[config.mk]
export PLATFORM = ihp-sg13g2
export DESIGN_NAME = uart_rx_flat
export DESIGN_NICKNAME = d
export VERILOG_FILES = /design/src/rtl/uart_pkg.sv /design/src/rtl/uart_rx_if.sv /design/src/rtl/uart_sync2.sv /design/src/rtl/uart_rx.sv /design/src/flat_wrapper.sv
export SDC_FILE = /design/constraint.sdc
export NUM_CORES = 1
export LEC_CHECK = 0
export ABC_AREA = 1
export BUFFER_PORTS_ARGS = -buffer_cell sg13g2_buf_2
export CORE_AREA = 20 20 93 96
export CTS_CLUSTER_SIZE = 6
export DETAILED_ROUTE_END_ITERATION = 10
export DIE_AREA = 0 0 113 116
export GPL_ROUTABILITY_DRIVEN = 0
export PLACE_DENSITY = 0.89
export SLEW_MARGIN = 25
export SYNTH_ARGS = -nofsm -noshare
export SYNTH_HDL_FRONTEND = slang
export SYNTH_SLANG_ARGS = --single-unit
[constraint.sdc]
create_clock -name CLKip -period 2.82 [get_ports CLKip]
set_input_delay 0.564 -clock CLKip [delete_from_list [all_inputs] [get_ports CLKip]]
set_output_delay 0.564 -clock CLKip [all_outputs]
set_load 0.02 [all_outputs]
[src/rtl/uart_pkg.sv]
// uart_pkg -- shared types and constants for the UART receive path.
//   uart_rx_state_t   : receiver FSM state encoding
//   MIN_CLKS_PER_BIT  : lowest oversampling ratio the receiver accepts
//   clks_per_bit()    : system clocks per bit time (integer floor)
package uart_pkg;

   localparam int MIN_CLKS_PER_BIT = 4;

   // PARITY is only entered when UART_RX_PARITY_EN is defined.
   typedef enum logic [2:0] {
      ST_IDLE,
      ST_START,
      ST_DATA,
      ST_PARITY,
      ST_STOP
   } uart_rx_state_t;

   function automatic int clks_per_bit(input int clk_freq, input int baud_rate);
      return clk_freq / baud_rate;
   endfunction

endpackage

[src/rtl/uart_rx_if.sv]
// uart_rx_if -- write port from the UART receiver into the RX FIFO.
//   WEo   : one-cycle write strobe (receiver -> FIFO)
//   WDo   : received byte, valid while WEo = 1 (receiver -> FIFO)
//   FULLi : FIFO full flag (FIFO -> receiver)
// Modports: master = receiver side, slave = FIFO side.
interface uart_rx_if #(
   parameter int DATA_WIDTH = 8
);
   logic                  WEo;
   logic [DATA_WIDTH-1:0] WDo;
   logic                  FULLi;

   modport master (output WEo, output WDo, input FULLi);
   modport slave  (input WEo, input WDo, output FULLi);
endinterface

[src/rtl/uart_sync2.sv]
// uart_sync2 -- two-flop synchronizer for a single asynchronous input.
//   clk : destination clock, rising edge
//   rst : asynchronous, active-high reset; both flops reset to 1
//   d   : asynchronous input
//   q   : synchronized output
// Resetting to 1 matches an idle-high serial line, so no false edge is
// seen when reset is released.
module uart_sync2 (
   input  logic clk,
   input  logic rst,
   input  logic d,
   output logic q
);

   logic meta_p0;
   logic sync_p1;

   // stage 0: metastability capture / stage 1: settled copy
   always_ff @(posedge clk or posedge rst) begin
      if (rst) begin
         meta_p0 <= 1'b1;
         sync_p1 <= 1'b1;
      end else begin
         meta_p0 <= d;
         sync_p1 <= meta_p0;
      end
   end

   assign q = sync_p1;

endmodule

[src/rtl/uart_rx.sv]
// uart_rx -- oversampling UART receiver feeding an RX FIFO.
// Ports:
//   CLKip : system clock, rising edge
//   RSTi  : asynchronous, active-high reset
//   RXi   : serial line, asynchronous, idles high
//   fifo  : uart_rx_if.master -- WEo/WDo write strobe and byte, FULLi flag
//   BUSYo : frame in progress
//   FEo   : one-cycle framing-error pulse (stop bit sampled low)
//   PEo   : one-cycle parity-error pulse
//   OVRo  : one-cycle overrun pulse (good byte dropped, FIFO full)
// Build option: define UART_RX_PARITY_EN to add a parity bit between the
// data bits and the stop bit (even or odd per PARITY_ODD). Without it PEo
// is tied low and PARITY_ODD has no effect.
module uart_rx
   import uart_pkg::*;
#(
   parameter int CLK_FREQ   = 50_000_000,
   parameter int BAUD_RATE  = 115_200,
   parameter int DATA_WIDTH = 8,
   parameter int PARITY_ODD = 0
) (
   input  logic          CLKip,
   input  logic          RSTi,
   input  logic          RXi,
   uart_rx_if.master     fifo,
   output logic          BUSYo,
   output logic          FEo,
   output logic          PEo,
   output logic          OVRo
);

   localparam int CLKS_PER_BIT = clks_per_bit(CLK_FREQ, BAUD_RATE);
   localparam int HALF_BIT     = CLKS_PER_BIT / 2;
   localparam int CNT_W        = $clog2(CLKS_PER_BIT);
   localparam int BIT_W        = $clog2(DATA_WIDTH);

   localparam logic [CNT_W-1:0] CNT_HALF = CNT_W'(HALF_BIT - 1);
   localparam logic [CNT_W-1:0] CNT_FULL = CNT_W'(CLKS_PER_BIT - 1);
   localparam logic [BIT_W-1:0] LAST_BIT = BIT_W'(DATA_WIDTH - 1);

   if (CLKS_PER_BIT < MIN_CLKS_PER_BIT) begin : g_bad_rate
      $error("uart_rx: CLK_FREQ/BAUD_RATE must be at least %0d", MIN_CLKS_PER_BIT);
   end
   if (DATA_WIDTH < 5 || DATA_WIDTH > 9) begin : g_bad_width
      $error("uart_rx: DATA_WIDTH must be 5..9");
   end
   if (PARITY_ODD != 0 && PARITY_ODD != 1) begin : g_bad_parity
      $error("uart_rx: PARITY_ODD must be 0 or 1");
   end

   logic rx_sync;
   logic rx_prev;
   logic rx_fall;

   uart_rx_state_t        state, state_nxt;
   logic [CNT_W-1:0]      cnt, cnt_nxt;
   logic [BIT_W-1:0]      bit_idx, bit_nxt;
   logic [DATA_WIDTH-1:0] shreg, shreg_nxt;
   logic [DATA_WIDTH-1:0] wd, wd_nxt;
   logic                  we, we_nxt;
   logic                  fe, fe_nxt;
   logic                  ovr, ovr_nxt;
   logic                  cnt_zero;
`ifdef UART_RX_PARITY_EN
   logic                  par_err, par_err_nxt;
   logic                  pe, pe_nxt;
`endif

   // stage 0/1: line synchronizer; stage 2: delayed copy for edge detect
   uart_sync2 u_sync (
      .clk (CLKip),
      .rst (RSTi),
      .d   (RXi),
      .q   (rx_sync)
   );

   always_ff @(posedge CLKip or posedge RSTi) begin
      if (RSTi) rx_prev <= 1'b1;
      else      rx_prev <= rx_sync;
   end

   assign rx_fall  = rx_prev & ~rx_sync;
   assign cnt_zero = (cnt == '0);

   // FSM state and result registers
   always_ff @(posedge CLKip or posedge RSTi) begin
      if (RSTi) begin
         state   <= ST_IDLE;
         cnt     <= '0;
         bit_idx <= '0;
         wd      <= '0;
         we      <= 1'b0;
         fe      <= 1'b0;
         ovr     <= 1'b0;
`ifdef UART_RX_PARITY_EN
         par_err <= 1'b0;
         pe      <= 1'b0;
`endif
      end else begin
         state   <= state_nxt;
         cnt     <= cnt_nxt;
         bit_idx <= bit_nxt;
         wd      <= wd_nxt;
         we      <= we_nxt;
         fe      <= fe_nxt;
         ovr     <= ovr_nxt;
`ifdef UART_RX_PARITY_EN
         par_err <= par_err_nxt;
         pe      <= pe_nxt;
`endif
      end
   end

   // The shift register is pure data: its content is only consumed after a
   // full frame has overwritten it, so it needs no reset.
   always_ff @(posedge CLKip) begin
      shreg <= shreg_nxt;
   end

   always_comb begin
      state_nxt = state;
      cnt_nxt   = cnt;
      bit_nxt   = bit_idx;
      shreg_nxt = shreg;
      wd_nxt    = wd;
      we_nxt    = 1'b0;
      fe_nxt    = 1'b0;
      ovr_nxt   = 1'b0;
`ifdef UART_RX_PARITY_EN
      par_err_nxt = par_err;
      pe_nxt      = 1'b0;
`endif

      case (state)
         ST_IDLE: begin
            // Only a 1->0 edge arms the receiver, so a held-low line
            // (break) cannot start a stream of frames.
            if (rx_fall) begin
               state_nxt = ST_START;
               cnt_nxt   = CNT_HALF;
            end
         end

         ST_START: begin
            if (!cnt_zero) begin
               cnt_nxt = cnt - CNT_W'(1);
            end else if (!rx_sync) begin
               state_nxt = ST_DATA;
               cnt_nxt   = CNT_FULL;
               bit_nxt   = '0;
`ifdef UART_RX_PARITY_EN
               par_err_nxt = 1'b0;
`endif
            end else begin
               // Line back high at mid-start: a glitch, dropped silently.
               state_nxt = ST_IDLE;
            end
         end

         ST_DATA: begin
            if (!cnt_zero) begin
               cnt_nxt = cnt - CNT_W'(1);
            end else begin
               shreg_nxt = {rx_sync, shreg[DATA_WIDTH-1:1]};
               cnt_nxt   = CNT_FULL;
               if (bit_idx == LAST_BIT) begin
`ifdef UART_RX_PARITY_EN
                  state_nxt = ST_PARITY;
`else
                  state_nxt = ST_STOP;
`endif
               end else begin
                  bit_nxt = bit_idx + BIT_W'(1);
               end
            end
         end

`ifdef UART_RX_PARITY_EN
         ST_PARITY: begin
            if (!cnt_zero) begin
               cnt_nxt = cnt - CNT_W'(1);
            end else begin
               // XOR over data plus parity bit is 0 for even, 1 for odd.
               par_err_nxt = ((^shreg) ^ rx_sync) != (PARITY_ODD != 0);
               cnt_nxt     = CNT_FULL;
               state_nxt   = ST_STOP;
            end
         end
`endif

         ST_STOP: begin
            if (!cnt_zero) begin
               cnt_nxt = cnt - CNT_W'(1);
            end else begin
               // Leave mid-stop-bit so a back-to-back start edge is caught.
               state_nxt = ST_IDLE;
               if (!rx_sync) begin
                  fe_nxt = 1'b1;
`ifdef UART_RX_PARITY_EN
               end else if (par_err) begin
                  pe_nxt = 1'b1;
`endif
               end else if (fifo.FULLi) begin
                  ovr_nxt = 1'b1;
               end else begin
                  we_nxt = 1'b1;
                  wd_nxt = shreg;
               end
            end
         end

         default: begin
            state_nxt = ST_IDLE;
         end
      endcase
   end

   assign fifo.WEo = we;
   assign fifo.WDo = wd;
   assign FEo      = fe;
   assign OVRo     = ovr;
   assign BUSYo    = (state != ST_IDLE);
`ifdef UART_RX_PARITY_EN
   assign PEo      = pe;
`else
   assign PEo      = 1'b0;
`endif

endmodule

[src/flat_wrapper.sv]
// flat-port wrapper written by rule: the top's interface ports become plain ports
module uart_rx_flat import uart_pkg::*;
#(
   parameter int CLK_FREQ   = 50_000_000,
   parameter int BAUD_RATE  = 115_200,
   parameter int DATA_WIDTH = 8,
   parameter int PARITY_ODD = 0
)
  (CLKip, RSTi, RXi, BUSYo, FEo, PEo, OVRo, fifo_WEo, fifo_WDo, fifo_FULLi);
  uart_rx_if #(.DATA_WIDTH(DATA_WIDTH)) fifo_i ();
  input  logic CLKip;
  input  logic RSTi;
  input  logic RXi;
  output logic BUSYo;
  output logic FEo;
  output logic PEo;
  output logic OVRo;
  output wire logic [$bits(fifo_i.WEo)-1:0] fifo_WEo;
  output wire logic [$bits(fifo_i.WDo)-1:0] fifo_WDo;
  input wire logic [$bits(fifo_i.FULLi)-1:0] fifo_FULLi;
  assign fifo_WEo = fifo_i.WEo;
  assign fifo_WDo = fifo_i.WDo;
  assign fifo_i.FULLi = fifo_FULLi;
  uart_rx #(.CLK_FREQ(CLK_FREQ), .BAUD_RATE(BAUD_RATE), .DATA_WIDTH(DATA_WIDTH), .PARITY_ODD(PARITY_ODD)) u_core (.CLKip(CLKip), .RSTi(RSTi), .RXi(RXi), .fifo(fifo_i), .BUSYo(BUSYo), .FEo(FEo), .PEo(PEo), .OVRo(OVRo));
endmodule
Word-level counts from Yosys, hierarchy flattened:

Index checks and enable logic that the tools add are counted.

* register bits after elaboration: 37
* latch bits: 0
* bits in writable memories: 0
* memory bits (read-only): 0
* input bits: 4
* word-level logic and storage cells: 68
* memories kept: 0

* $add $sub $neg: 2
* $mul: 0
* div/mod/pow operators: 0
* magnitude comparators: 0
* equality and inequality tests: 13
* shifts and indexed selects: 0
* mux-type cells: 29
* bitwise logic cells: 3
* reductions and logical operators: 10

Operators with widths (count)
* $mux W9: 5
* $pmux W9 S4: 1
* $mux W3: 9
* $pmux W3 S4: 1
* $mux W1: 11
* $ne A2 B1 Y1 const B: 5
* $reduce_and A5 Y1: 2
* $logic_not A9 Y1: 1
* $sub A9 B1 Y9 const B: 1
* $reduce_and A4 Y1: 2
* $eq A3 B3 Y1 const B: 2
* $ne A2 B2 Y1 const B: 3
* $pmux W3 S2: 1
* $reduce_bool A4 Y1: 1
* $add A3 B1 Y3 const B: 1
* $eq A3 B1 Y1 const B: 1
* $eq A3 B2 Y1 const B: 1
* $logic_not A3 Y1: 1
* $ne A3 B3 Y1 const B: 1
* $reduce_bool A3 Y1: 1
* $mux W2: 1
* $not A1 Y1: 2
* $reduce_and A2 Y1: 1
* $reduce_bool A2 Y1: 1
* $and A1 B1 Y1: 1

Logic depth before layout (Yosys ltp):

Gate-level depths: netlist of run 1.

* depth after elaboration: 4
* gate-level depth with buffers: 10

By module:

A second synthesis of run 1 with hierarchy kept.

* cells, all modules: 195
* area, all modules: 3120.7 um^2

By module, submodules not included
* uart_rx: instances 1, cells each 190, area each 3001.0 um^2, sequential area each 1714.6 um^2
* uart_sync2: instances 1, cells each 5, area each 119.8 um^2, sequential area each 98.0 um^2

Worst setup path after synthesis of run 1:

No wires, ideal clock.

* path type: flip-flop to flip-flop
* from: register u_core.cnt[1]
* to: register u_core.shreg[7]
* setup time: 0.127 ns
* data arrival time: 1.157 ns
* required time: 2.693 ns
* slack: 1.536 ns
* stages on the path, launching flop included: 9
* path through: dfrbpq_1 -> nor2_2 -> nand4_1 -> nor3_2 -> nand3_1 -> buf_4 -> nand2b_2 -> buf_8 -> o21ai_1

* cells in the longest elaborated chain, start to end: 2

Ends and longest elaborated chain
* start: declaration: line uart_rx.sv:56 `logic [CNT_W-1:0] cnt, cnt_nxt;`
* start signal: assignment: line uart_rx.sv:101 `cnt <= cnt_nxt;`
* $logic_not A9 Y1: line uart_rx.sv:83 `assign cnt_zero = (cnt == '0);`
* $reduce_and A2 Y1 (no source line)
* end signal: assignment: line uart_rx.sv:117 `shreg <= shreg_nxt;`
* end: declaration: line uart_rx.sv:58 `logic [DATA_WIDTH-1:0] shreg, shreg_nxt;`

Every way passes these cells.
A chain may end at the register's enable or synchronous reset.

Worst setup path in the final report of run 1:

* from: register u_core.cnt[1]
* to: register u_core.shreg[3]

Same word-level chain as after synthesis.

==> run_summary.xml, run 1 <==
<?xml version="1.0" encoding="UTF-8"?>
<metrics>
  <group name="timing">
    <metric name="clock_tree_skew_after_final_layout" unit="ps">5.402</metric>
    <metric name="layout_min_cycle_time" unit="ps">1786</metric>
    <metric name="min_period_over_period" unit="%">63.35</metric>
    <metric name="slew_headroom" unit="%">84.36</metric>
    <metric name="drv_slew" unit="">0</metric>
    <metric name="maxClockFrequency" unit="MHz">559.8</metric>
    <metric name="timing_hold_violations_final" unit="">0</metric>
    <metric name="final-setup-viol-count" unit="">0</metric>
    <metric name="fanout_violations" unit="">0</metric>
    <metric name="tns" unit="ps">0</metric>
    <metric name="fin_ws" unit="ps">1034</metric>
    <metric name="setup_repair_after_global_routing_missed_its_margin" unit="">no</metric>
    <metric name="actual_slew_at_the_worst_max_slew_pin" unit="ps">392.1</metric>
  </group>
  <group name="worst_setup_path">
    <metric name="worstSetupPathType" unit="">reg2reg</metric>
    <metric name="reg2reg_depth" unit="">9</metric>
    <metric name="critPathCaptureType" unit="">flop</metric>
    <metric name="crit_fanout" unit="">8</metric>
    <metric name="cp.required" unit="ps">2920</metric>
    <metric name="timing.critical_path.from_type" unit="">flop</metric>
    <metric name="worst-endpoint-arrival" unit="ps">1880</metric>
    <metric name="r2r_slack" unit="ps">1030</metric>
    <metric name="source_of_the_worst_register_to_register_timing_path" unit="">u_core.cnt[1]$_DFFE_PP0P_</metric>
    <metric name="worst_r2r_endpoint" unit="">u_core.shreg[3]$_DFFE_PP_</metric>
  </group>
  <group name="power_and_ir_drop">
    <metric name="total_switching_power" unit="mW">0.3664</metric>
    <metric name="power.internal" unit="mW">1.056</metric>
    <metric name="netSwitchingFraction" unit="%">25.75</metric>
    <metric name="power_density" unit="mW/mm^2">408.9</metric>
    <metric name="power_frac_seq" unit="%">60.4</metric>
    <metric name="worst_ir_drop_vdd" unit="V">0.003992</metric>
    <metric name="power.leakage" unit="nW">126.9</metric>
    <metric name="combPwrFrac" unit="%">23.1</metric>
    <metric name="share_clk_of_total_power" unit="%">16.5</metric>
  </group>
  <group name="drt">
    <metric name="routedWlPerCell" unit="um">19.99</metric>
    <metric name="ant_nets" unit="">0</metric>
    <metric name="dr.first_iter.drc_count" unit="">58</metric>
    <metric name="postRouteWirelength" unit="mm">4.718</metric>
    <metric name="remaining_drc_errors" unit="">0</metric>
    <metric name="firstDrtPassIters" unit="">4</metric>
    <metric name="viasPerCell" unit="">5.530</metric>
    <metric name="route.vias.total" unit="">1305</metric>
  </group>
  <group name="synth">
    <metric name="most_used_standard_cell_by_instance_count_after_synthesis" unit="">nand2_1</metric>
    <metric name="synth.area.top_cells" unit="">dfrbpq_1 58%, nand2_1 11%, nand3_1 5.2%</metric>
    <metric name="synthDominantCellAreaShare" unit="%">57.78</metric>
    <metric name="synthesis.area" unit="mm^2">0.003137</metric>
    <metric name="syn_inst" unit="">197</metric>
    <metric name="synthDominantAreaCellType" unit="">dfrbpq_1</metric>
    <metric name="synthDistinctLibCells" unit="">24</metric>
    <metric name="synth_commonest_cells" unit="">49 x nand2_1, 37 x dfrbpq_1, 26 x inv_1, 18 x nand3_1</metric>
    <metric name="yosys_register_bits" unit="">37</metric>
    <metric name="synthesis.yosys.warnings" unit="">1</metric>
    <metric name="post_synth.cell_area_avg" unit="um^2">15.92</metric>
    <metric name="synth_ff_type" unit="">dfrbpq_1</metric>
    <metric name="seq_area_frac_synth" unit="%">57.78</metric>
  </group>
  <group name="place">
    <metric name="detailed_place_hpwl" unit="mm">3.670</metric>
    <metric name="pre_cts_ws" unit="ps">1053</metric>
    <metric name="count_of_buffers_from_port_buffering" unit="">15</metric>
  </group>
  <group name="global_route">
    <metric name="groute.usage.overall" unit="%">5.405</metric>
    <metric name="wire_length_of_the_first_global_routing_pass" unit="mm">7.776</metric>
    <metric name="first_global_vias" unit="">1356</metric>
    <metric name="antenna_violations_before_repair" unit="">0</metric>
    <metric name="grt_overflow" unit="">0</metric>
    <metric name="maximum_number_of_pins_on_one_net_before_global_route_repair" unit="">9</metric>
  </group>
  <group name="clock_tree">
    <metric name="cts_root_buffer" unit="">buf_4</metric>
    <metric name="clock_tree.buffer_depth" unit="">2</metric>
    <metric name="insertion_delay" unit="ps">220</metric>
    <metric name="cts.repair_timing.setup_buffer_count" unit="">0</metric>
    <metric name="cts-hold-fix-buffers" unit="">0</metric>
    <metric name="cts-resized-gates" unit="">0</metric>
    <metric name="cts.reportedPaths.clkPinSlew" unit="ps">40</metric>
    <metric name="ctsHtreeMaxLevel" unit="">3</metric>
    <metric name="tritoncts_num_sinks" unit="">37</metric>
    <metric name="cts_tree" unit="">done</metric>
    <metric name="cts_buffers" unit="">9</metric>
  </group>
  <group name="layout">
    <metric name="layout-drive-gt1-share" unit="%">11.86</metric>
    <metric name="final_nets" unit="">239</metric>
    <metric name="area_growth" unit="%">10.93</metric>
    <metric name="insertedDiodeCount" unit="">0</metric>
  </group>
  <group name="outcome">
    <metric name="run_status" unit="">finished clean</metric>
  </group>
  <group name="floorplan">
    <metric name="initial_core_util" unit="%">60.26</metric>
    <metric name="floorplan.die.height" unit="um">116</metric>
    <metric name="tapcell.inserted" unit="">0</metric>
    <metric name="rows" unit="">19</metric>
    <metric name="design.portCount" unit="">17</metric>
    <metric name="die_area" unit="mm^2">0.01311</metric>
    <metric name="fp.coreArea" unit="mm^2">0.005206</metric>
    <metric name="die_x" unit="um">113</metric>
  </group>
  <group name="run">
    <metric name="timing.max_cap.violations" unit="">0</metric>
  </group>
  <group name="worst_hold_path">
    <metric name="min_from" unit="">u_core.u_sync.meta_p0$_DFF_PP1_</metric>
    <metric name="worst_hold_path.num_cells" unit="">0</metric>
    <metric name="hold_path_class" unit="">reg2reg</metric>
    <metric name="worstHoldEndpoint" unit="">u_core.u_sync.q$_DFF_PP1_</metric>
  </group>
</metrics>
[critical path, stage by stage (launching register included)]
cell      delay, ps
dfrbpq_1        200
nor2_2          100
nand4_1         210
nor3_2          190
nand3_1         320
nand2b_2        200
buf_1           150
buf_1           160
nand2_1          80
o21ai_1          60
[cell families (layout without fill, tap and decap cells)]
logic type      after synthesis  count (layout)  share of synthesized area [%]
compound gates               24              24                          6.997
xor+xnor                      6               6                          2.776
buf+inv                      31              63                          6.536
flops                        37              37                          57.78
other cells                   2               9                         0.4627
simple gates                 97              97                          25.45
[placed cells by master, fill, tap and decap left out]
| cell | count |
|---|---|
| nor3_2 | 2 |
| buf_4 | 9 |
| a21oi_1 | 10 |
| nand2b_1 | 2 |
| nand3_1 | 18 |
| nor2_1 | 13 |
| a22oi_1 | 1 |
| buf_2 | 15 |
| nor3_1 | 2 |
| tiehi | 8 |
| xor2_1 | 1 |
| xnor2_1 | 5 |
| nor2b_1 | 3 |
| nor2_2 | 1 |
| buf_1 | 10 |
| o21ai_1 | 13 |
| nand2_1 | 49 |
| nand2b_2 | 1 |
| tielo | 1 |
| and2_1 | 1 |
| dfrbpq_1 | 37 |
| inv_1 | 29 |
| nand4_1 | 5 |
[power by group through the flow]
stage	sequential, mW	combinational, mW	clock, mW
floorplan	0.858	0.257	0
global placement	0.867	0.309	0
detailed placement	0.868	0.324	0
CTS	0.860	0.326	0.240
global route	0.865	0.375	0.263
finish	0.860	0.329	0.235
[routing by layer]
metal	track usage, %	up-vias	routed length, um
Metal4	0.1070	0	130
Metal2	14.80	555	2836
Metal1	-	727	-
Metal3	7.522	23	1751
Metal5	0	-	0
[final cells by class]
type                            count  area (um^2)
Clock buffer                        9        130.6
Clock inverter                      3        16.33
Fill cell                         240         1725
Inverter                           26        141.5
Multi-Input combinational cell    127         1105
Sequential cell                    37         1813
Tie cell                            9        65.32
Timing Repair Buffer               25        208.7
[metrics by stage]
step	cell area, um^2	hold WS, ps	std cells	util (%)	power (mW)
finish	3480	198.0	236	66.85	1.423
global route	3480	203.4	236	66.85	1.503
CTS	3480	199.9	236	66.85	1.426
detailed placement	3333	188.3	224	64.03	1.192
global placement	3333	187.0	224	64.03	1.176
floorplan	3188	183.6	204	-	1.115
[flip-flops by register name, indices dropped and copies added, names as in the netlist]
register	count
u_core.state	3
u_core.bit_idx	3
u_core.u_sync.q	1
u_core.fifo.WEo	1
u_core.u_sync.meta_p0	1
u_core.fifo.WDo	8
u_core.rx_prev	1
u_core.cnt	9
u_core.OVRo	1
u_core.shreg	8
u_core.FEo	1
[worst max-delay path by stage]
| stage | to | slack, ps | from |
|---|---|---|---|
| after detailed placement | u_core.shreg[3]$_DFFE_PP_ | 1050 | u_core.cnt[1]$_DFFE_PP0P_ |
| after floorplan | u_core.shreg[7]$_DFFE_PP_ | 1540 | u_core.cnt[1]$_DFFE_PP0P_ |
| final | u_core.shreg[3]$_DFFE_PP_ | 1030 | u_core.cnt[1]$_DFFE_PP0P_ |
| after global routing | u_core.shreg[4]$_DFFE_PP_ | 870 | u_core.cnt[1]$_DFFE_PP0P_ |
| after global placement | u_core.shreg[4]$_DFFE_PP_ | 1160 | u_core.cnt[1]$_DFFE_PP0P_ |
| after CTS | u_core.shreg[3]$_DFFE_PP_ | 1050 | u_core.cnt[1]$_DFFE_PP0P_ |
Note: power is estimated with default switching activity, not from simulation.
==> run 2, diff against run 1 <==
--- a/config.mk
+++ b/config.mk
@@ -7,12 +7,12 @@
 export LEC_CHECK = 0
 export ABC_AREA = 1
 export BUFFER_PORTS_ARGS = -buffer_cell sg13g2_buf_2
-export CORE_AREA = 20 20 93 96
+export CORE_AREA = 20 20 95 98
 export CTS_CLUSTER_SIZE = 6
 export DETAILED_ROUTE_END_ITERATION = 10
-export DIE_AREA = 0 0 113 116
+export DIE_AREA = 0 0 115 118
 export GPL_ROUTABILITY_DRIVEN = 0
-export PLACE_DENSITY = 0.89
+export PLACE_DENSITY = 0.85
 export SLEW_MARGIN = 25
 export SYNTH_ARGS = -nofsm -noshare
 export SYNTH_HDL_FRONTEND = slang
==> constraint.sdc (replaced) <==
create_clock -name CLKip -period 1.67 [get_ports CLKip]
set_input_delay 0.334 -clock CLKip [delete_from_list [all_inputs] [get_ports CLKip]]
set_output_delay 0.334 -clock CLKip [all_outputs]
set_load 0.02 [all_outputs]
==> run_summary.xml, run 2 (same netlist as run 1, synthesis figures left out) <==
<?xml version="1.0" encoding="UTF-8"?>
<metrics>
  <group name="drt">
    <metric name="dr.first_iter.drc_count" unit="">53</metric>
    <metric name="route.vias.total" unit="">1308</metric>
    <metric name="ant_nets" unit="">0</metric>
    <metric name="firstDrtPassIters" unit="">4</metric>
    <metric name="postRouteWirelength" unit="mm">4.651</metric>
    <metric name="remaining_drc_errors" unit="">0</metric>
    <metric name="viasPerCell" unit="">5.383</metric>
    <metric name="routedWlPerCell" unit="um">19.14</metric>
  </group>
  <group name="timing">
    <metric name="drv_slew" unit="">0</metric>
    <metric name="clock_tree_skew_after_final_layout" unit="ps">4.208</metric>
    <metric name="timing_hold_violations_final" unit="">0</metric>
    <metric name="tns" unit="ps">0</metric>
    <metric name="fanout_violations" unit="">0</metric>
    <metric name="slew_headroom" unit="%">91.44</metric>
    <metric name="setup_repair_after_global_routing_missed_its_margin" unit="">no</metric>
    <metric name="min_period_over_period" unit="%">86.79</metric>
    <metric name="actual_slew_at_the_worst_max_slew_pin" unit="ps">214.7</metric>
    <metric name="final-setup-viol-count" unit="">0</metric>
    <metric name="layout_min_cycle_time" unit="ps">1449</metric>
    <metric name="maxClockFrequency" unit="MHz">690.0</metric>
  </group>
  <group name="power_and_ir_drop">
    <metric name="power_frac_seq" unit="%">60.6</metric>
    <metric name="combPwrFrac" unit="%">22.9</metric>
    <metric name="power.leakage" unit="nW">128.9</metric>
    <metric name="design_power_total" unit="mW">2.397</metric>
    <metric name="power.internal" unit="mW">1.793</metric>
    <metric name="share_clk_of_total_power" unit="%">16.5</metric>
    <metric name="power_density" unit="mW/mm^2">676.5</metric>
    <metric name="worst_ir_drop_vdd" unit="V">0.007366</metric>
    <metric name="total_switching_power" unit="mW">0.6043</metric>
    <metric name="netSwitchingFraction" unit="%">25.21</metric>
  </group>
  <group name="layout">
    <metric name="largest_register" unit="">u_core.cnt</metric>
    <metric name="final_common_cell" unit="">nand2_1</metric>
    <metric name="layout-drive-gt1-share" unit="%">13.17</metric>
    <metric name="area_growth" unit="%">12.96</metric>
    <metric name="final_util" unit="%">66.32</metric>
    <metric name="final_nets" unit="">246</metric>
    <metric name="final.fill_count" unit="">263</metric>
    <metric name="layout.cell_area.non_filler" unit="mm^2">0.003544</metric>
    <metric name="flip_flop_count_of_the_largest_register_after_layout" unit="">9</metric>
    <metric name="insertedDiodeCount" unit="">0</metric>
    <metric name="layout_common_cells" unit="">49 x nand2_1, 37 x dfrbpq_1, 29 x inv_1, 18 x nand3_1, 18 x buf_2</metric>
  </group>
  <group name="floorplan">
    <metric name="design.portCount" unit="">17</metric>
    <metric name="fp.coreArea" unit="mm^2">0.005343</metric>
    <metric name="floorplan.die.height" unit="um">118</metric>
    <metric name="tapcell.inserted" unit="">0</metric>
    <metric name="die_x" unit="um">115</metric>
    <metric name="initial_core_util" unit="%">58.71</metric>
    <metric name="rows" unit="">19</metric>
    <metric name="die_area" unit="mm^2">0.01357</metric>
  </group>
  <group name="global_route">
    <metric name="antenna_violations_before_repair" unit="">0</metric>
    <metric name="maximum_number_of_pins_on_one_net_before_global_route_repair" unit="">9</metric>
    <metric name="groute.usage.overall" unit="%">5.276</metric>
    <metric name="first_global_vias" unit="">1285</metric>
    <metric name="wire_length_of_the_first_global_routing_pass" unit="mm">7.732</metric>
    <metric name="grt_overflow" unit="">0</metric>
  </group>
  <group name="worst_setup_path">
    <metric name="r2r_slack" unit="ps">220</metric>
    <metric name="timing.critical_path.from_type" unit="">flop</metric>
    <metric name="worst-endpoint-arrival" unit="ps">1550</metric>
    <metric name="critPathCaptureType" unit="">flop</metric>
    <metric name="cp.required" unit="ps">1780</metric>
    <metric name="worst_r2r_endpoint" unit="">u_core.cnt[6]$_DFFE_PP0P_</metric>
    <metric name="worstSetupPathType" unit="">reg2reg</metric>
    <metric name="crit_fanout" unit="">8</metric>
    <metric name="source_of_the_worst_register_to_register_timing_path" unit="">u_core.cnt[1]$_DFFE_PP0P_</metric>
    <metric name="reg2reg_depth" unit="">10</metric>
  </group>
  <group name="clock_tree">
    <metric name="ctsHtreeMaxLevel" unit="">3</metric>
    <metric name="insertion_delay" unit="ps">220</metric>
    <metric name="clock_tree.buffer_depth" unit="">2</metric>
    <metric name="cts.reportedPaths.clkPinSlew" unit="ps">40</metric>
    <metric name="cts_root_buffer" unit="">buf_4</metric>
    <metric name="cts-hold-fix-buffers" unit="">0</metric>
    <metric name="cts_buffers" unit="">9</metric>
    <metric name="tritoncts_num_sinks" unit="">37</metric>
    <metric name="cts_tree" unit="">done</metric>
  </group>
  <group name="run">
    <metric name="timing.max_cap.violations" unit="">0</metric>
  </group>
  <group name="worst_hold_path">
    <metric name="hold_path_class" unit="">reg2reg</metric>
    <metric name="min_from" unit="">u_core.u_sync.meta_p0$_DFF_PP1_</metric>
    <metric name="worstHoldEndpoint" unit="">u_core.u_sync.q$_DFF_PP1_</metric>
    <metric name="worst_hold_path.num_cells" unit="">0</metric>
  </group>
  <group name="place">
    <metric name="count_of_buffers_from_port_buffering" unit="">15</metric>
    <metric name="placement.cell_area" unit="mm^2">0.003382</metric>
    <metric name="detailed_place_hpwl" unit="mm">3.763</metric>
  </group>
  <group name="outcome">
    <metric name="run_status" unit="">finished clean</metric>
  </group>
</metrics>
==> run 2: changes by cell type in the layout (fill, tap and decap cells not counted), sizes merged <==
cell  change
buf       +7
==> run 2: how the worst max path moves through the flow <==
stage / start / to / cells past startpoint
2_1_floorplan: u_core.cnt[1]$_DFFE_PP0P_ / u_core.shreg[7]$_DFFE_PP_ / 8
3_5_place_dp: u_core.cnt[1]$_DFFE_PP0P_ / u_core.fifo.WDo[1]$_DFFE_PP0P_ / 8
3_3_place_gp: u_core.cnt[1]$_DFFE_PP0P_ / u_core.fifo.WDo[1]$_DFFE_PP0P_ / 8
6_report: u_core.cnt[1]$_DFFE_PP0P_ / u_core.cnt[6]$_DFFE_PP0P_ / 10
4_1_cts: u_core.cnt[1]$_DFFE_PP0P_ / u_core.fifo.WDo[1]$_DFFE_PP0P_ / 8
5_1_grt: u_core.cnt[1]$_DFFE_PP0P_ / u_core.cnt[6]$_DFFE_PP0P_ / 10
==> run 2: repair_timing <==
item	in CTS	in global routing
setup endpoints to repair	0	2
setup buffers	0	1
resized for setup	0	0
==> run 2: power groups by stage <==
stage               registers (mW)  logic (mW)  clock network (mW)
floorplan                     1.45       0.434                   0
global placement              1.46       0.530                   0
detailed placement            1.47       0.547                   0
CTS                           1.46       0.551               0.407
global route                  1.46       0.635               0.441
finish                        1.45       0.549               0.395
==> run 2: worst max-delay path, cell delays in order (launching register included) <==
cell and delay [ps]:
dfrbpq_1 200, nor2_2 110, nand4_1 210, nor3_2 120
buf_1 130, nand4_1 130, nand2_1 130, buf_2 150
inv_1 60, nor2_1 60, nor2_1 40
==> run 2: final cells by class <==
type | instances | area, um^2 | area share, %
clock buffer | 9 | 130.6 | 3.687
clock inverter | 3 | 16.33 | 0.4608
inverter | 26 | 141.5 | 3.994
multi-input combinational | 127 | 1105 | 31.18
sequential | 37 | 1813 | 51.15
tie | 9 | 65.32 | 1.843
timing repair buffer | 32 | 272.2 | 7.680
==> run 2: metrics by stage <==
stage	hold slack [ps]	worst slack, ps	cells
detailed placement	184.2	137.0	230
CTS	195.2	123.1	242
finish	195.2	220.6	243
global route	198.1	71.07	243
global placement	184.5	202.1	230
floorplan	183.6	386.2	204
==> run 2: layer usage <==
layer,GRT usage [%],up-vias,wire (um)
Metal2,14.19,548,2751
Metal3,7.572,16,1843
Metal5,0,-,0
Metal1,-,744,-
Metal4,0,0,56
==> run 3, diff against run 2 <==
--- a/config.mk
+++ b/config.mk
@@ -7,12 +7,13 @@
 export LEC_CHECK = 0
 export ABC_AREA = 1
 export BUFFER_PORTS_ARGS = -buffer_cell sg13g2_buf_2
-export CORE_AREA = 20 20 95 98
+export CORE_AREA = 20 20 94 97
+export CTS_BUF_LIST = sg13g2_buf_8
 export CTS_CLUSTER_SIZE = 6
 export DETAILED_ROUTE_END_ITERATION = 10
-export DIE_AREA = 0 0 115 118
+export DIE_AREA = 0 0 114 117
 export GPL_ROUTABILITY_DRIVEN = 0
-export PLACE_DENSITY = 0.85
+export PLACE_DENSITY = 0.87
 export SLEW_MARGIN = 25
 export SYNTH_ARGS = -nofsm -noshare
 export SYNTH_HDL_FRONTEND = slang
==> run_summary.xml, run 3 (same netlist as run 1, synthesis figures left out) <==
<?xml version="1.0" encoding="UTF-8"?>
<metrics>
  <group name="outcome">
    <metric name="run_status" unit="">finished clean</metric>
  </group>
  <group name="run">
    <metric name="timing.max_cap.violations" unit="">0</metric>
  </group>
  <group name="global_route">
    <metric name="grtUsagemetal3" unit="%">7.436</metric>
    <metric name="wire_length_of_the_first_global_routing_pass" unit="mm">7.624</metric>
    <metric name="routing_layer_with_the_top_usage_in_global_route" unit="">Metal2</metric>
    <metric name="antenna_violations_before_repair" unit="">0</metric>
    <metric name="groute.usage.overall" unit="%">5.271</metric>
    <metric name="groute.layer.metal2.usage" unit="%">14.37</metric>
    <metric name="grt_overflow" unit="">0</metric>
    <metric name="first_global_vias" unit="">1281</metric>
    <metric name="grt_util_metal4" unit="%">0</metric>
    <metric name="maximum_number_of_pins_on_one_net_before_global_route_repair" unit="">9</metric>
  </group>
  <group name="clock_tree">
    <metric name="cts-hold-fix-buffers" unit="">0</metric>
    <metric name="cts.repair_timing.setup_buffer_count" unit="">0</metric>
    <metric name="cts-resized-gates" unit="">0</metric>
    <metric name="cts_buffers" unit="">9</metric>
    <metric name="ctsHtreeMaxLevel" unit="">3</metric>
    <metric name="cts.reportedPaths.clkPinSlew" unit="ps">20</metric>
    <metric name="tritoncts_num_sinks" unit="">37</metric>
    <metric name="cts_root_buffer" unit="">buf_8</metric>
    <metric name="cts_tree" unit="">done</metric>
    <metric name="insertion_delay" unit="ps">170</metric>
    <metric name="clock_tree.buffer_depth" unit="">2</metric>
  </group>
  <group name="worst_setup_path">
    <metric name="critPathCaptureType" unit="">flop</metric>
    <metric name="timing.critical_path.from_type" unit="">flop</metric>
    <metric name="reg2reg_depth" unit="">9</metric>
    <metric name="crit_fanout" unit="">8</metric>
    <metric name="crit_end" unit="">u_core.cnt[7]$_DFFE_PP0P_</metric>
    <metric name="cp.required" unit="ps">1700</metric>
    <metric name="r2r_slack" unit="ps">180</metric>
    <metric name="worst_r2r_endpoint" unit="">u_core.cnt[7]$_DFFE_PP0P_</metric>
    <metric name="worst-endpoint-arrival" unit="ps">1520</metric>
    <metric name="setup.worst_path.start" unit="">u_core.cnt[1]$_DFFE_PP0P_</metric>
    <metric name="source_of_the_worst_register_to_register_timing_path" unit="">u_core.cnt[1]$_DFFE_PP0P_</metric>
    <metric name="worstSetupPathType" unit="">reg2reg</metric>
  </group>
  <group name="layout">
    <metric name="largest_register" unit="">u_core.cnt</metric>
    <metric name="final_common_cell" unit="">nand2_1</metric>
    <metric name="layout-drive-gt1-share" unit="%">11.67</metric>
    <metric name="insertedDiodeCount" unit="">0</metric>
    <metric name="layout.cell_area.non_filler" unit="mm^2">0.003591</metric>
    <metric name="area_growth" unit="%">14.46</metric>
    <metric name="layout_common_cells" unit="">49 x nand2_1, 37 x dfrbpq_1, 29 x inv_1, 18 x nand3_1, 15 x buf_2</metric>
    <metric name="flip_flop_count_of_the_largest_register_after_layout" unit="">9</metric>
    <metric name="final_util" unit="%">68.08</metric>
    <metric name="final_nets" unit="">243</metric>
  </group>
  <group name="timing">
    <metric name="final-setup-viol-count" unit="">0</metric>
    <metric name="min_period_over_period" unit="%">89.08</metric>
    <metric name="tns" unit="ps">0</metric>
    <metric name="setup_repair_after_global_routing_missed_its_margin" unit="">no</metric>
    <metric name="fin_ws" unit="ps">182.3</metric>
    <metric name="fanout_violations" unit="">0</metric>
    <metric name="maxClockFrequency" unit="MHz">672.2</metric>
    <metric name="slew_headroom" unit="%">90.07</metric>
    <metric name="drv_slew" unit="">0</metric>
    <metric name="clock_tree_skew_after_final_layout" unit="ps">7.421</metric>
    <metric name="timing_hold_violations_final" unit="">0</metric>
    <metric name="layout_min_cycle_time" unit="ps">1488</metric>
    <metric name="actual_slew_at_the_worst_max_slew_pin" unit="ps">249.0</metric>
  </group>
  <group name="drt">
    <metric name="dr.first_iter.drc_count" unit="">73</metric>
    <metric name="route.vias.total" unit="">1322</metric>
    <metric name="routedWlPerCell" unit="um">19.54</metric>
    <metric name="remaining_drc_errors" unit="">0</metric>
    <metric name="postRouteWirelength" unit="mm">4.690</metric>
    <metric name="firstDrtPassIters" unit="">4</metric>
    <metric name="viasPerCell" unit="">5.508</metric>
    <metric name="ant_nets" unit="">0</metric>
  </group>
  <group name="floorplan">
    <metric name="die_area" unit="mm^2">0.01334</metric>
    <metric name="tapcell.inserted" unit="">0</metric>
    <metric name="floorplan.die.height" unit="um">117</metric>
    <metric name="design.portCount" unit="">17</metric>
    <metric name="die_x" unit="um">114</metric>
    <metric name="rows" unit="">19</metric>
    <metric name="fp.coreArea" unit="mm^2">0.005274</metric>
    <metric name="initial_core_util" unit="%">59.48</metric>
  </group>
  <group name="power_and_ir_drop">
    <metric name="worst_ir_drop_vdd" unit="V">0.006106</metric>
    <metric name="design_power_total" unit="mW">2.644</metric>
    <metric name="power_density" unit="mW/mm^2">736.3</metric>
    <metric name="power.leakage" unit="nW">124.2</metric>
  </group>
  <group name="place">
    <metric name="count_of_buffers_from_port_buffering" unit="">15</metric>
    <metric name="placement.cell_area" unit="mm^2">0.003362</metric>
    <metric name="detailed_place_hpwl" unit="mm">3.617</metric>
    <metric name="pre_cts_ws" unit="ps">208.2</metric>
  </group>
  <group name="worst_hold_path">
    <metric name="hold_path_class" unit="">reg2reg</metric>
  </group>
</metrics>
-- run 3: cell types whose count changed in the layout (fill, tap and decap cells not counted), sizes merged --
cell	change
buf	-3
-- run 3: cell type report --
type                            count  area (um^2)
Inverter                           26        141.5
Tie cell                            9        65.32
Sequential cell                    37         1813
Clock buffer                        9        212.3
Fill cell                         255         1684
Clock inverter                      3        16.33
Multi-Input combinational cell    127         1105
Timing Repair Buffer               29        237.7
-- run 3: how the worst min path moves through the flow --
stage | depth (start not counted) | to | startpoint | slack [ps]
after floorplan | 0 | u_core.u_sync.q$_DFF_PP1_ | u_core.u_sync.meta_p0$_DFF_PP1_ | 180
after global placement | 0 | u_core.u_sync.q$_DFF_PP1_ | u_core.u_sync.meta_p0$_DFF_PP1_ | 190
after detailed placement | 0 | u_core.u_sync.q$_DFF_PP1_ | u_core.u_sync.meta_p0$_DFF_PP1_ | 190
after CTS | 0 | u_core.u_sync.q$_DFF_PP1_ | u_core.u_sync.meta_p0$_DFF_PP1_ | 200
after global routing | 0 | u_core.u_sync.q$_DFF_PP1_ | u_core.u_sync.meta_p0$_DFF_PP1_ | 200
final | 0 | u_core.u_sync.q$_DFF_PP1_ | u_core.u_sync.meta_p0$_DFF_PP1_ | 190
-- run 3: worst max-delay path: stages, from the launching register on --
cell      delay, ps
dfrbpq_1        200
nor2_2          110
nand4_1         210
nor3_2          130
buf_1           140
nand4_1         140
nand2_1         140
buf_1           180
nand2_1          70
o21ai_1          40
-- run 3: metrics by stage --
stage | instances | hold slack, ps
6_report | 240 | 193.5
5_1_grt | 240 | 197.4
2_1_floorplan | 204 | 183.6
3_5_place_dp | 228 | 188.8
3_3_place_gp | 228 | 186.0
4_1_cts | 240 | 195.9
-- run 3: where the power goes --
part / internal [mW] / switching (mW) / total, mW
logic: 0.199 / 0.350 / 0.549
registers: 1.39 / 0.0676 / 1.46
clock network: 0.400 / 0.237 / 0.638
-- run 3: routing by layer --
metal	vias to the layer above	wire length [um]	part of all wire, %
Metal1	734	-	-
Metal2	564	2811	60
Metal3	24	1789	38
Metal4	0	89	1.9
Metal5	-	0	0
